===== src/rtl/usb_txn_ctrl.sv =====
// Device-side USB transaction sequencer: decodes token/data/handshake PIDs,
// schedules handshakes or IN data, tracks DATA0/DATA1 toggles and bus turnaround.
module usb_txn_ctrl #(
   parameter int TIMEOUT_CYCLES = 128,
   parameter int CNT_W          = 8
) (
   input  logic       clk,
   input  logic       n_rst,
   input  logic [2:0] rx_packet,
   input  logic       rx_data_ready,
   input  logic       rx_transfer_active,
   input  logic       rx_error,
   input  logic       tx_done,
   input  logic       tx_error,
   input  logic [6:0] buffer_occupancy,
   input  logic       host_ready,
   output logic [2:0] tx_packet,
   output logic       tx_start,
   output logic       d_mode,
   output logic       flush,
   output logic       rx_done,
   output logic       tx_acked,
   output logic       txn_error,
   output logic       busy
);

   localparam logic [2:0] PID_OUT   = 3'd0;
   localparam logic [2:0] PID_IN    = 3'd1;
   localparam logic [2:0] PID_DATA0 = 3'd2;
   localparam logic [2:0] PID_DATA1 = 3'd3;
   localparam logic [2:0] PID_ACK   = 3'd4;

   localparam logic [2:0] TX_NONE  = 3'd0;
   localparam logic [2:0] TX_DATA0 = 3'd1;
   localparam logic [2:0] TX_DATA1 = 3'd2;
   localparam logic [2:0] TX_ACK   = 3'd3;
   localparam logic [2:0] TX_NAK   = 3'd4;

   localparam logic [CNT_W-1:0] TMO_LAST = CNT_W'(TIMEOUT_CYCLES - 1);

   typedef enum logic [3:0] {
      IDLE, OUT_WAIT, OUT_CHECK, IN_CHECK, SEND_HS, SEND_DATA,
      HS_WAIT, DATA_WAIT, ACK_WAIT, ERR
   } state_t;

   state_t            state_reg, state_next;
   logic              rx_ready_q_reg;
   logic [CNT_W-1:0]  timer_reg;
   logic              rx_toggle_reg, rx_toggle_next;
   logic              tx_toggle_reg, tx_toggle_next;
   logic              data_pid_reg, data_pid_next;
   logic [2:0]        tx_packet_reg, tx_packet_next;
   logic              rx_done_reg, rx_done_next;
   logic              tx_acked_reg, tx_acked_next;
   logic              txn_error_reg, txn_error_next;
   logic              flush_reg, flush_next;

   logic pkt_evt, timeout, is_data, timer_clr;

   // Zero-length IN packets are sent exactly like full ones, so occupancy is informational only.
   logic unused_occupancy;
   assign unused_occupancy = ^buffer_occupancy;

   assign pkt_evt   = rx_data_ready & ~rx_ready_q_reg;
   assign timeout   = (timer_reg == TMO_LAST);
   assign is_data   = (rx_packet == PID_DATA0) || (rx_packet == PID_DATA1);
   assign timer_clr = (state_next != state_reg) &&
                      ((state_next == OUT_WAIT) || (state_next == ACK_WAIT));

   always_ff @(posedge clk or negedge n_rst) begin
      if (!n_rst) begin
         state_reg      <= IDLE;
         rx_ready_q_reg <= 1'b0;
         timer_reg      <= '0;
         rx_toggle_reg  <= 1'b0;
         tx_toggle_reg  <= 1'b0;
         data_pid_reg   <= 1'b0;
         tx_packet_reg  <= TX_NONE;
         rx_done_reg    <= 1'b0;
         tx_acked_reg   <= 1'b0;
         txn_error_reg  <= 1'b0;
         flush_reg      <= 1'b0;
      end else begin
         state_reg      <= state_next;
         rx_ready_q_reg <= rx_data_ready;
         rx_toggle_reg  <= rx_toggle_next;
         tx_toggle_reg  <= tx_toggle_next;
         data_pid_reg   <= data_pid_next;
         tx_packet_reg  <= tx_packet_next;
         rx_done_reg    <= rx_done_next;
         tx_acked_reg   <= tx_acked_next;
         txn_error_reg  <= txn_error_next;
         flush_reg      <= flush_next;
         if (timer_clr)
            timer_reg <= '0;
         else if (!rx_transfer_active && (timer_reg != '1))
            timer_reg <= timer_reg + 1'b1;
      end
   end

   always_comb begin
      state_next     = state_reg;
      rx_toggle_next = rx_toggle_reg;
      tx_toggle_next = tx_toggle_reg;
      data_pid_next  = data_pid_reg;
      tx_packet_next = tx_packet_reg;
      rx_done_next   = 1'b0;
      tx_acked_next  = 1'b0;
      txn_error_next = 1'b0;
      flush_next     = 1'b0;

      case (state_reg)
         IDLE: begin
            if (rx_error)
               state_next = ERR;
            else if (pkt_evt && (rx_packet == PID_OUT))
               state_next = OUT_WAIT;
            else if (pkt_evt && (rx_packet == PID_IN))
               state_next = IN_CHECK;
         end
         OUT_WAIT: begin
            if (rx_error)
               state_next = ERR;
            else if (pkt_evt) begin
               if (is_data) begin
                  state_next    = OUT_CHECK;
                  data_pid_next = rx_packet[0];
               end else begin
                  state_next = ERR;
               end
            end else if (timeout)
               state_next = ERR;
         end
         OUT_CHECK: begin
            tx_packet_next = TX_ACK;
            state_next     = SEND_HS;
            // A toggle mismatch is a host retry of data already accepted: ACK it, drop the copy.
            if (data_pid_reg == rx_toggle_reg) begin
               rx_toggle_next = ~rx_toggle_reg;
               rx_done_next   = 1'b1;
            end else begin
               flush_next = 1'b1;
            end
         end
         IN_CHECK: begin
            if (host_ready) begin
               tx_packet_next = tx_toggle_reg ? TX_DATA1 : TX_DATA0;
               state_next     = SEND_DATA;
            end else begin
               tx_packet_next = TX_NAK;
               state_next     = SEND_HS;
            end
         end
         SEND_HS:   state_next = HS_WAIT;
         SEND_DATA: state_next = DATA_WAIT;
         HS_WAIT: begin
            if (rx_error || tx_error)
               state_next = ERR;
            else if (tx_done)
               state_next = IDLE;
         end
         DATA_WAIT: begin
            if (rx_error || tx_error)
               state_next = ERR;
            else if (tx_done)
               state_next = ACK_WAIT;
         end
         ACK_WAIT: begin
            if (rx_error)
               state_next = ERR;
            else if (pkt_evt) begin
               state_next = IDLE;
               if (rx_packet == PID_ACK) begin
                  tx_toggle_next = ~tx_toggle_reg;
                  tx_acked_next  = 1'b1;
               end else begin
                  txn_error_next = 1'b1;
               end
            end else if (timeout) begin
               state_next     = IDLE;
               txn_error_next = 1'b1;
            end
         end
         ERR: begin
            if (!rx_transfer_active)
               state_next = IDLE;
         end
         default: state_next = IDLE;
      endcase

      if ((state_next == ERR) && (state_reg != ERR)) begin
         txn_error_next = 1'b1;
         flush_next     = (state_reg == OUT_WAIT);
      end
      if ((state_next == IDLE) || (state_next == ERR))
         tx_packet_next = TX_NONE;
   end

   assign tx_packet = tx_packet_reg;
   assign tx_start  = (state_reg == SEND_HS) || (state_reg == SEND_DATA);
   assign d_mode    = (state_reg == SEND_HS) || (state_reg == SEND_DATA) ||
                      (state_reg == HS_WAIT) || (state_reg == DATA_WAIT);
   assign flush     = flush_reg;
   assign rx_done   = rx_done_reg;
   assign tx_acked  = tx_acked_reg;
   assign txn_error = txn_error_reg;
   assign busy      = (state_reg != IDLE);

endmodule

===== config.mk =====
export PLATFORM = ihp-sg13g2
export DESIGN_NAME = usb_txn_ctrl
export DESIGN_NICKNAME = d
export VERILOG_FILES = /design/src/rtl/usb_txn_ctrl.sv
export SDC_FILE = /design/constraint.sdc
export NUM_CORES = 1
export LEC_CHECK = 0
export BUFFER_PORTS_ARGS = -buffer_cell sg13g2_buf_2
export CAP_MARGIN = 20
export CORE_MARGIN = 24
export CORE_UTILIZATION = 55
export CTS_CLUSTER_SIZE = 7
export DETAILED_ROUTE_END_ITERATION = 10
export PLACE_DENSITY = 0.8
export SLEW_MARGIN = 0
export SYNTH_ARGS = -nofsm -noshare
export SYNTH_HDL_FRONTEND = slang
export SYNTH_SLANG_ARGS = --single-unit

===== constraint.sdc =====
create_clock -name clk -period 3.71 [get_ports clk]
set_input_delay 0.742 -clock clk [delete_from_list [all_inputs] [get_ports clk]]
set_output_delay 0.742 -clock clk [all_outputs]
set_load 0.1 [all_outputs]

==> metrics.md, run 1 <==
| Metric | Value |
|---|---|
| Commonest non-fill, non-tap cells in the layout | 25 x buf_2, 23 x dfrbpq_1, 19 x nor2_1, 14 x a21oi_1, 11 x nand2b_1 |
| Synth-to-layout area growth | 10.0% |
| Sequential share of the synthesized area | 46.2% |
| Most common cell after layout, fill and taps aside | buf_2 |
| Hold Slack | 0.303 ns |
| Wirelength, routed | 4420 µm |
| Switching power | approximately 250 µW |
| Die ar. | roughly 0.013 mm² |
| Share of the synthesized area in the top cell type | roughly 46% |
| Critical R2R Capture | timer_reg[6]$_DFFE_PN0P_ |
| Ant diodes | 0 |
| Global-route wire length before repair | ~7000 µm |
| Combinational power share | 36.9% |
| Pre-CTS setup slack | roughly 1.7 ns |
| Starting DRT DRC Count | 97 |
| Vias in the first global route | 1215 |
| R2R depth | 7 |
| Unrepaired setup endpoints after global routing | no |
| Worst path required time | roughly 3.8 ns |
| Post-layout util | 67.0% |
| Worst Setup Start Kind | primary input |
| Clock buffer depth | 2 |
| Seq pwr share | 53.2% |
| Max-fanout violation count | 0 |
| Slew @ Worst Pin | between 0.2 and 0.3 ns |
| Grt ovf | 0 |
| Status | finished, final reports clean |
| Max FFs per register | 8 |
| VDD IR max | 2.06 mV |
| CTS-repair resized insts | 0 |
| GRT Overall Usage | between 4 and 5% |
| Setup tns final | 0 ns |
| Largest net degree at the start of global routing | 9 |
| Layout cell share with drive strength beyond 1 | 15.1% |
| DR WL/cell | about 24 µm |
| Final Hold Fails | 0 |
| CTS tree | built |
| H-Tree Depth | 2 |
| Arr. time, crit path | between 1.5 and 2 ns |
| Final Max Slew Viols | 0 |
| CP max FO | 8 |
| N_taps | 0 |
| WHS Endpoint | rx_toggle_reg$_DFFE_PN0P_ |
| Synthesized flop and latch total | 23 |
| I/O pin total | 28 |
| Relative slew slack | roughly nine tenths |
| Period utilisation layout | between 50% and 60% |
| WHS Path Cells | 2 |
| HP Class | reg -> reg |
| Area leader, netlist | dfrbpq_1 |
| Worst skew pair latency | about 0.2 ns |
| Row count | 16 |
| Hold Path Origin | rx_toggle_reg$_DFFE_PN0P_ |
| Kind of critical path | in -> reg |
| Clock share of power | under 10% |
| Net Count, Synth | 175 |
| Synth unique cells | 30 |
| Post-Synthesis Cell Area | approximately 0.0024 mm² |
| Residual DRC | 0 |
| Via count | roughly 1.2k |
| Synth top area cells | dfrbpq_1 46%, nor2_1 5.7%, a21oi_1 5.2% |
| Pint | between 500 and 600 µW |
| Post-CTS Hold Fix Bufs | 0 |
| Clk sink count | 23 |
| Sw Ratio | a little under a third |
| Antenna viol nets, final | 0 |
| Port Buffers | 20 |
| Leak | approximately 95 nW |
| Initial Util | about three fifths |
| Clock transition at path regs | 0.06 ns |
| Syn Area/Cell | 15.5 µm² |
| Post-route minimum period | 1.88 ns |
| DPL Wire Length | about 3500 µm |
| Core ar. | ~0.0040 mm² |
| Final number of setup-violating endpoints | 0 |
| Final WS setup | ~1.8 ns |
| Initial antenna violation count | 0 |
| Flop-to-flop setup slack | 2.09 ns |
| Clk Tree Root Cell | buf_2 |
| TritonRoute pass-1 iters | 4 |
| Fillers | 200 |
| Max Cap Viol | 0 |
| Cell area power density | around 300 mW/mm² |
| Crit Reg-Reg Startpoint | state_reg[1]$_DFF_PN0_ |
| Num CTS Buffers | 5 |
| Clock skew | 0.0168 ns |
| Mapped Cells | 157 |
| Synth warnings | 1 |
| Nets | just over 200 |
| Fmax | 0.533 GHz |
| Post-CTS setup buffer count | 0 |
| Final GP Congestion | roughly 0.49 |
| Power Total | ~800 µW |
| Avg Vias per Cell | 6.53 |
| DIE HEIGHT | 115 µm |
| Die W | 115 µm |
| CP endpoint kind | flop |
[layout make-up]
| type | count | area [µm²] | share of cell area [%] |
|---|---|---|---|
| Clock inverter | 1 | 5.44 | 0.203 |
| Multi-Input combinational cell | 120 | 1220 | 45.3 |
| Inverter | 8 | 43.5 | 1.62 |
| Timing Repair Buffer | 29 | 247 | 9.20 |
| Sequential cell | 23 | 1130 | 42.0 |
| Clock buffer | 5 | 45.4 | 1.69 |
[power groups by stage]
stage          Clock [mW]  Sequential (mW)  Combinational [mW]
2_1_floorplan           0            0.455               0.203
3_3_place_gp            0            0.430               0.282
3_5_place_dp            0            0.431               0.288
4_1_cts            0.0809            0.425               0.289
5_1_grt            0.0908            0.429               0.319
6_report           0.0788            0.425               0.294
[logic make-up (layout without fill, tap and decap cells)]
| family | after synthesis | count (layout) | share of synthesized area [%] |
|---|---|---|---|
| simple gates | 78 | 78 | 29.2 |
| compound gates | 30 | 30 | 12.6 |
| flops | 23 | 23 | 46.2 |
| buf+inv | 14 | 43 | 3.94 |
| xor+xnor | 7 | 7 | 4.17 |
| mux | 5 | 5 | 3.79 |
[per-stage QoR]
step | cells | cell area [µm²]
6_report | 186 | 2680
5_1_grt | 186 | 2680
4_1_cts | 186 | 2680
3_5_place_dp | 180 | 2630
3_3_place_gp | 180 | 2630
2_1_floorplan | 157 | 2440
[worst max-delay path, cell delays in order]
cell and delay [ns]:
buf_2 0.06, nor2b_2 0.12, nand3b_1 0.15, a221oi_1 0.31, a221oi_1 0.16, mux2_2 0.23
a221oi_1 0.15
[synth_stat cells]
cell,instances
nor3_1,8
nor4_2,1
and4_1,1
mux2_2,1
mux2_1,4
a21oi_1,14
nor2b_1,4
a221oi_1,5
o21ai_1,7
a22oi_1,3
buf_4,1
buf_2,1
or3_1,1
buf_1,4
nor4_1,1
nand3b_1,3
and3_1,3
or4_1,1
a21o_1,1
nand2b_1,11
and2_1,6
nand4_1,1
nand3_1,8
nor2_1,19
nand2_1,9
inv_1,8
xor2_1,6
nor2b_2,1
dfrbpq_1,23
xnor2_1,1
[routing by layer]
| layer | GRT usage, % | share of wire [%] | up-vias | wire length, µm |
|---|---|---|---|---|
| Metal1 | - | - | 620 | - |
| Metal2 | 11.9 | 49 | 568 | 2180 |
| Metal3 | 8.33 | 48 | 26 | 2140 |
| Metal4 | 0 | 2.3 | 0 | 103 |
| Metal5 | 0 | 0 | - | 0 |
[worst max path at each step]
stage	startpoint	end	slack, ns	depth (start not counted)
3_3_place_gp	rx_data_ready	timer_reg[6]$_DFFE_PN0P_	1.69	7
4_1_cts	rx_data_ready	timer_reg[6]$_DFFE_PN0P_	1.87	7
2_1_floorplan	state_reg[1]$_DFF_PN0_	tx_start	1.68	2
6_report	rx_data_ready	timer_reg[6]$_DFFE_PN0P_	1.83	7
5_1_grt	state_reg[0]$_DFF_PN0_	busy	1.75	5
3_5_place_dp	rx_data_ready	timer_reg[6]$_DFFE_PN0P_	1.66	7
No activity file was read; power rests on OpenSTA's default activity.
==> run 2, diff against run 1 <==
==> constraint.sdc (replaced) <==
create_clock -name clk -period 1.9 [get_ports clk]
set_input_delay 0.38 -clock clk [delete_from_list [all_inputs] [get_ports clk]]
set_output_delay 0.38 -clock clk [all_outputs]
set_load 0.1 [all_outputs]
==> run 2 against run 1 <==
Compared with the run above:
- non-clock buffer count increased by 1
- sequential share of layout area decreased by 0.11 points
- core utilization grew 0.18 points
- via count is 4.7% lower
- final area grew 0.27%
- register-to-register slack got worse by 1.7 ns
- sequential cell count is the same
- sequential power rose by 95%
- critical path depth shrank 1
- largest power group unchanged
==> metrics.md, run 2 (synthesis gave the netlist of run 1 again) <==
| Metric | Value |
|---|---|
| Status | finished, final reports clean |
| Most common cell after layout, fill and taps aside | buf_2 |
| # placed instances | between 150 and 200 |
| Clk Tree Root Cell | buf_2 |
| Commonest non-fill, non-tap cells in the layout | 25 x buf_2, 23 x dfrbpq_1, 19 x nor2_1, 14 x a21oi_1, 11 x nand2b_1 |
| HP Class | in -> reg |
| Max FFs per register | 8 |
| Period utilisation layout | between 70% and 80% |
| Delay-heaviest family, CP | compound AO/OA/AOI/OAI gates |
| WL Metal3 | approximately 2100 µm |
| Post-CTS Hold Fix Bufs | 0 |
| Largest net degree at the start of global routing | 9 |
| Grt ovf | 0 |
| Vias in the first global route | between 1k and 1.5k |
| Avg Vias per Cell | ~6.2 |
| CTS-repair resized insts | 0 |
| Die W | around 110 µm |
| Via count | 1157 |
| DR top layer | Metal4 |
| DPL Wire Length | 3320 µm |
| CTS tree | built |
| Wirelength, routed | 4170 µm |
| Final GP Congestion | ~0.5 |
| GRT Overall Usage | under 10% |
| N_taps | 0 |
| R2R depth | 6 |
| Arr. time, crit path | 1.57 ns |
| Clock transition at path regs | about 0.08 ns |
| Cell Chain, Critical Path | buf_1 > mux2_1 > a221oi_1 > a221oi_1 > mux2_2 > a221oi_1 |
| Kind of critical path | reg -> reg |
| Crit Reg-Reg Startpoint | state_reg[0]$_DFF_PN0_ |
| Hold Slack | 0.261 ns |
| Layout cell share with drive strength beyond 1 | between 10% and 20% |
| CP endpoint kind | flop |
| Synth-to-layout area growth | 10.3% |
| WP buf/inv | 1 |
| Worst setup path start | state_reg[0]$_DFF_PN0_ |
| Setup tns final | 0 ns |
| Area of the multi-input gates | 0.00122 mm² |
| Global-route wire length before repair | between 6000 and 7000 µm |
| Max Cap Viol | 0 |
| Initial Util | 60.9% |
| Post-DP Area | around 0.0026 mm² |
| CP max FO | 8 |
| Antenna viol nets, final | 0 |
| Initial antenna violation count | 0 |
| Slowest-stage cell, CP | a221oi_1 |
| Critical Path End | timer_reg[6]$_DFFE_PN0P_ |
| Clk sink count | 23 |
| Fillers | 217 |
| Final Hold Fails | 0 |
| Post-Layout Inst Area | 0.00269 mm² |
| Clock skew | 0.0169 ns |
| Unrepaired setup endpoints after global routing | no |
| Pre-CTS setup slack | roughly 0.23 ns |
| Routed length on Metal4 | around 62 µm |
| Crit-path most repeated cell | a221oi_1 |
| Relative slew slack | 85.8% |
| Post-layout util | between 60 and 70% |
| Leak | roughly 91 nW |
| Critical R2R Capture | timer_reg[6]$_DFFE_PN0P_ |
| Fmax | roughly 0.66 GHz |
| Slew @ Worst Pin | ~0.36 ns |
| Clock buffer depth | 2 |
| Power Total | 1.55 mW |
| I/O pin total | 28 |
| DR WL/cell | ~22 µm |
| H-Tree Depth | 2 |
| DIE HEIGHT | 115 µm |
| Ant diodes | 0 |
| Layout Cells excl Fill | approximately 190 |
| Port Buffers | 20 |
| Worst path required time | approximately 2 ns |
| Max-fanout violation count | 0 |
| Worst skew pair latency | between 0.2 and 0.25 ns |
| Num CTS Buffers | 5 |
| Final number of setup-violating endpoints | 0 |
| DRT Metal2 WL | approximately 2100 µm |
| Residual DRC | 0 |
| Reg area | 0.00113 mm² |
| Starting DRT DRC Count | 135 |
| VDD IR max | between 6 and 7 mV |
| Post-route minimum period | between 1.5 and 2 ns |
| Nets | 206 |
| Row count | 16 |
| Die ar. | roughly 0.013 mm² |
| Crit-path max cell delay | about 0.24 ns |
| Final WS setup | slightly below 0.4 ns |
| Flop-to-flop setup slack | just under 0.4 ns |
| Post-CTS setup buffer count | 0 |
| Final Max Slew Viols | 0 |
| Cell area power density | around 580 mW/mm² |
| Worst Setup Start Kind | flop |
| Core ar. | between 0.004 and 0.005 mm² |
| TritonRoute pass-1 iters | 4 |
| Levels on crit path | 6 |
run 2: changes by cell type in the layout (fill, tap and decap cells not counted):
cell and delta:
buf_1 +1
run 2: metal layers:
metal,global-route usage (%),vias up
Metal5,0,-
Metal2,11.1,516
Metal3,8.11,17
Metal1,-,624
Metal4,0,0
run 2: worst min-delay path by stage:
| stage | end | startpoint | cells past startpoint |
|---|---|---|---|
| after floorplan | tx_toggle_reg$_DFFE_PN0P_ | tx_toggle_reg$_DFFE_PN0P_ | 1 |
| after global placement | tx_toggle_reg$_DFFE_PN0P_ | tx_toggle_reg$_DFFE_PN0P_ | 1 |
| after detailed placement | tx_toggle_reg$_DFFE_PN0P_ | tx_toggle_reg$_DFFE_PN0P_ | 1 |
| after CTS | rx_ready_q_reg$_DFF_PN0_ | rx_data_ready | 1 |
| after global routing | rx_ready_q_reg$_DFF_PN0_ | rx_data_ready | 1 |
| final | rx_ready_q_reg$_DFF_PN0_ | rx_data_ready | 1 |
run 2: final cells by class:
cell class                      count  area share (%)
Timing Repair Buffer               30            9.44
Multi-Input combinational cell    120            45.2
Inverter                            8            1.62
Sequential cell                    23            41.9
Clock buffer                        5            1.69
Clock inverter                      1           0.202
run 2: report_power, final:
group / internal (mW) / switching (mW)
sequential: 0.781 / 0.0473
combinational: 0.229 / 0.338
clock: 0.0543 / 0.0985
total: 1.06 / 0.484
run 2: worst register-to-register path, stage delays in order (launching register included):
cell and delay, ns:
dfrbpq_1 0.22, buf_1 0.17, mux2_1 0.20, a221oi_1 0.24, a221oi_1 0.15, mux2_2 0.22
a221oi_1 0.15
==> run 3, diff against run 2 <==
--- a/config.mk
+++ b/config.mk
@@ -5,6 +5,7 @@
 export SDC_FILE = /design/constraint.sdc
 export NUM_CORES = 1
 export LEC_CHECK = 0
+export ABC_AREA = 1
 export BUFFER_PORTS_ARGS = -buffer_cell sg13g2_buf_2
 export CAP_MARGIN = 20
 export CORE_MARGIN = 24
==> constraint.sdc (replaced) <==
create_clock -name clk -period 1.44 [get_ports clk]
set_input_delay 0.288 -clock clk [delete_from_list [all_inputs] [get_ports clk]]
set_output_delay 0.288 -clock clk [all_outputs]
set_load 0.1 [all_outputs]
==> run 3 against run 2 <==
Compared with the run above:
- routed wire length up 18%
- global-route usage increased by 0.39 points
- sequential power up 41%
- largest power group is now combinational logic
- final area is 14% higher
- via count rose by 17%
- clock skew hardly changed
- critical path depth increased by 9
- total power rose by 85%
- core utilization rose by 4.1 points
- register-to-register slack got worse by 0.31 ns
- final cell count increased by 29%
- combinational power rose to 2.6 times the previous value
==> metrics.md, run 3 <==
| Metric | Value |
|---|---|
| Status | finished, final reports clean |
| Max FFs per register | 8 |
| Row count | 17 |
| Vias in the first global route | between 1k and 1.5k |
| HP Class | in -> reg |
| Clock buffer depth | 2 |
| Synth-to-layout area growth | 23.8% |
| Hold Slack | 0.183 ns |
| Power Total | roughly 2.9 mW |
| Num CTS Buffers | 5 |
| CP endpoint kind | flop |
| Clock skew | approximately 0.017 ns |
| Relative slew slack | roughly nine tenths |
| Synth top area cells | dfrbpq_1 45%, nand2_1 8.5%, nand3_1 6.2% |
| N_taps | 0 |
| Antenna viol nets, final | 0 |
| Most common cell in the netlist | nand2_1 |
| Initial Util | 57.6% |
| Leak | approximately 91 nW |
| Ant diodes | 0 |
| Via count | between 1k and 1.5k |
| Final GP Congestion | 0.507 |
| Commonest non-fill, non-tap cells in the layout | 33 x buf_1, 26 x buf_2, 24 x inv_1, 24 x nand2_1, 17 x nand3_1 |
| Synth warnings | 1 |
| Fmax | ~0.73 GHz |
| Post-Synthesis Cell Area | ~0.0025 mm² |
| Nets | roughly 260 |
| Mapped Cells | about 180 |
| Residual DRC | 0 |
| Most common cell after layout, fill and taps aside | buf_1 |
| VDD IR max | around 9 mV |
| Slew @ Worst Pin | 0.220 ns |
| Most used DFF post-synth | dfrbpq_1 |
| Die ar. | around 0.013 mm² |
| Post-CTS Hold Fix Bufs | 0 |
| Switching power | 1.15 mW |
| Final number of setup-violating endpoints | 0 |
| Post-layout util | between 70% and 80% |
| Synthesized flop and latch total | 23 |
| Fillers | around 230 |
| Wirelength, routed | between 4000 and 5000 µm |
| Core ar. | 0.00432 mm² |
| Final Hold Fails | 0 |
| Avg Vias per Cell | about 5.6 |
| Port Buffers | 20 |
| Synth unique cells | 21 |
| Sw Ratio | between 30% and 40% |
| Cell area power density | around 930 mW/mm² |
| Worst path required time | around 1.5 ns |
| Period utilisation layout | 94.7% |
| CP max FO | 8 |
| Starting DRT DRC Count | 73 |
| Initial antenna violation count | 0 |
| Final Max Slew Viols | 0 |
| Seq pwr share | roughly two fifths |
| Clk sink count | 23 |
| Area leader, netlist | dfrbpq_1 |
| Grt ovf | 0 |
| Worst skew pair latency | about 0.21 ns |
| Post-route minimum period | approximately 1.4 ns |
| Synth cell count leaders | 29 x nand2_1, 23 x dfrbpq_1, 23 x inv_1, 19 x nor2_1, 17 x nand3_1 |
| Clk Tree Root Cell | buf_2 |
| Clock share of power | approximately 7.3% |
| Global-route wire length before repair | between 7000 and 8000 µm |
| GRT Overall Usage | ~5.1% |
| Worst Setup Start Kind | flop |
| I/O pin total | 28 |
| Sequential share of the synthesized area | a little under half |
| Largest net degree at the start of global routing | 9 |
| Kind of critical path | reg -> reg |
| H-Tree Depth | 2 |
| Die W | roughly 120 µm |
| Clock transition at path regs | around 0.06 ns |
| Combinational power share | 51.8% |
| DIE HEIGHT | between 100 and 150 µm |
| DR WL/cell | roughly 20 µm |
| DPL Wire Length | between 3000 and 4000 µm |
| Arr. time, crit path | roughly 1.5 ns |
| TritonRoute pass-1 iters | 4 |
| Layout cell share with drive strength beyond 1 | 29.3% |
| Max Cap Viol | 0 |
| Max-fanout violation count | 0 |
| CTS tree | built |
| Share of the synthesized area in the top cell type | about 45% |
| Pint | approximately 1.7 mW |
| Net Count, Synth | 199 |
| Syn Area/Cell | 13.7 µm² |
==> run 3: cell count changes after synthesis, moves of 5 or more <==
cell | before | now
and2_1 | 6 | 1
nand2_1 | 9 | 29
nand3_1 | 8 | 17
inv_1 | 8 | 23
nor2_2 | 0 | 5
nand2_2 | 0 | 10
a221oi_1 | 5 | 0
nand2b_1 | 11 | 1
nor2b_1 | 4 | 15
==> run 3: cell type report <==
type | instances | area (µm²) | share of cell area (%)
Multi-Input combinational cell | 133 | 1280 | 41.7
Sequential cell | 23 | 1140 | 37.1
Timing Repair Buffer | 56 | 468 | 15.2
Inverter | 24 | 132 | 4.30
Clock buffer | 5 | 45.4 | 1.47
Clock inverter | 1 | 5.44 | 0.177
==> run 3: cells by family after synthesis <==
kind of cell           synth area share, %
AND/OR/NAND/NOR                       37.4
AO/OA/AOI/OAI                         6.42
multiplexers                         0.803
buffers and inverters                 5.91
XOR/XNOR                              4.09
flip-flops                            45.3
==> run 3: timing repair <==
item                       in CTS  in global routing
setup buffers                   0                 14
cloned                          0                  0
setup endpoints to repair       1                 12
pin swaps                       1                  7
gates resized for setup         2                 21
==> run 3: per-stage QoR <==
step                      setup TNS (ns)  worst slack (ns)  instances  cell area (µm²)
after global placement                 0            0.0302        222             2830
after detailed placement          -0.436           -0.0710        222             2830
after CTS                              0           0.00300        228             2880
after global routing              -0.292           -0.0432        242             3080
final                                  0            0.0761        242             3080
after floorplan                        0            0.0151        181             2500
==> run 3: power by group through the flow <==
stage	sequential, mW	combinational (mW)	clock (mW)
after floorplan	1.29	0.811	0
after global placement	1.17	1.20	0
after detailed placement	1.18	1.26	0
after CTS	1.17	1.26	0.211
after global routing	1.18	1.61	0.234
final	1.17	1.49	0.208
==> run 3: final timing paths <==
check	slack, ns	endpoint	from	depth (start not counted)
setup / recovery	0.08	timer_reg[6]$_DFFE_PN0P_	timer_reg[1]$_DFFE_PN0P_	15
hold / removal	0.18	rx_ready_q_reg$_DFF_PN0_	rx_data_ready	1
setup reg to reg	0.08	timer_reg[6]$_DFFE_PN0P_	timer_reg[1]$_DFFE_PN0P_	15
hold reg to reg	0.32	rx_toggle_reg$_DFFE_PN0P_	rx_toggle_reg$_DFFE_PN0P_	1
max in group asynchronous	0.86	timer_reg[6]$_DFFE_PN0P_	n_rst	2
min in group asynchronous	0.31	tx_acked$_DFF_PN0_	n_rst	1
==> run 3: layer usage <==
layer   up-vias  routed length [µm]  track usage (%)
Metal2      598                2660             13.4
Metal4        0                 213                0
Metal1      716                   -                -
Metal5        -                   0                0
Metal3       39                2040             7.73
==> run 3: worst max-delay path: stages (launching register included) <==
cell	delay, ns
dfrbpq_2	0.21
nand2_2	0.07
nor2_2	0.06
nand3_1	0.09
buf_4	0.10
nand2_2	0.04
nand2_2	0.07
nand3_1	0.07
nand2_2	0.08
buf_1	0.09
nand3_1	0.04
nand2_1	0.07
nor2_2	0.06
nor2_2	0.04
buf_8	0.09
nor2b_1	0.06
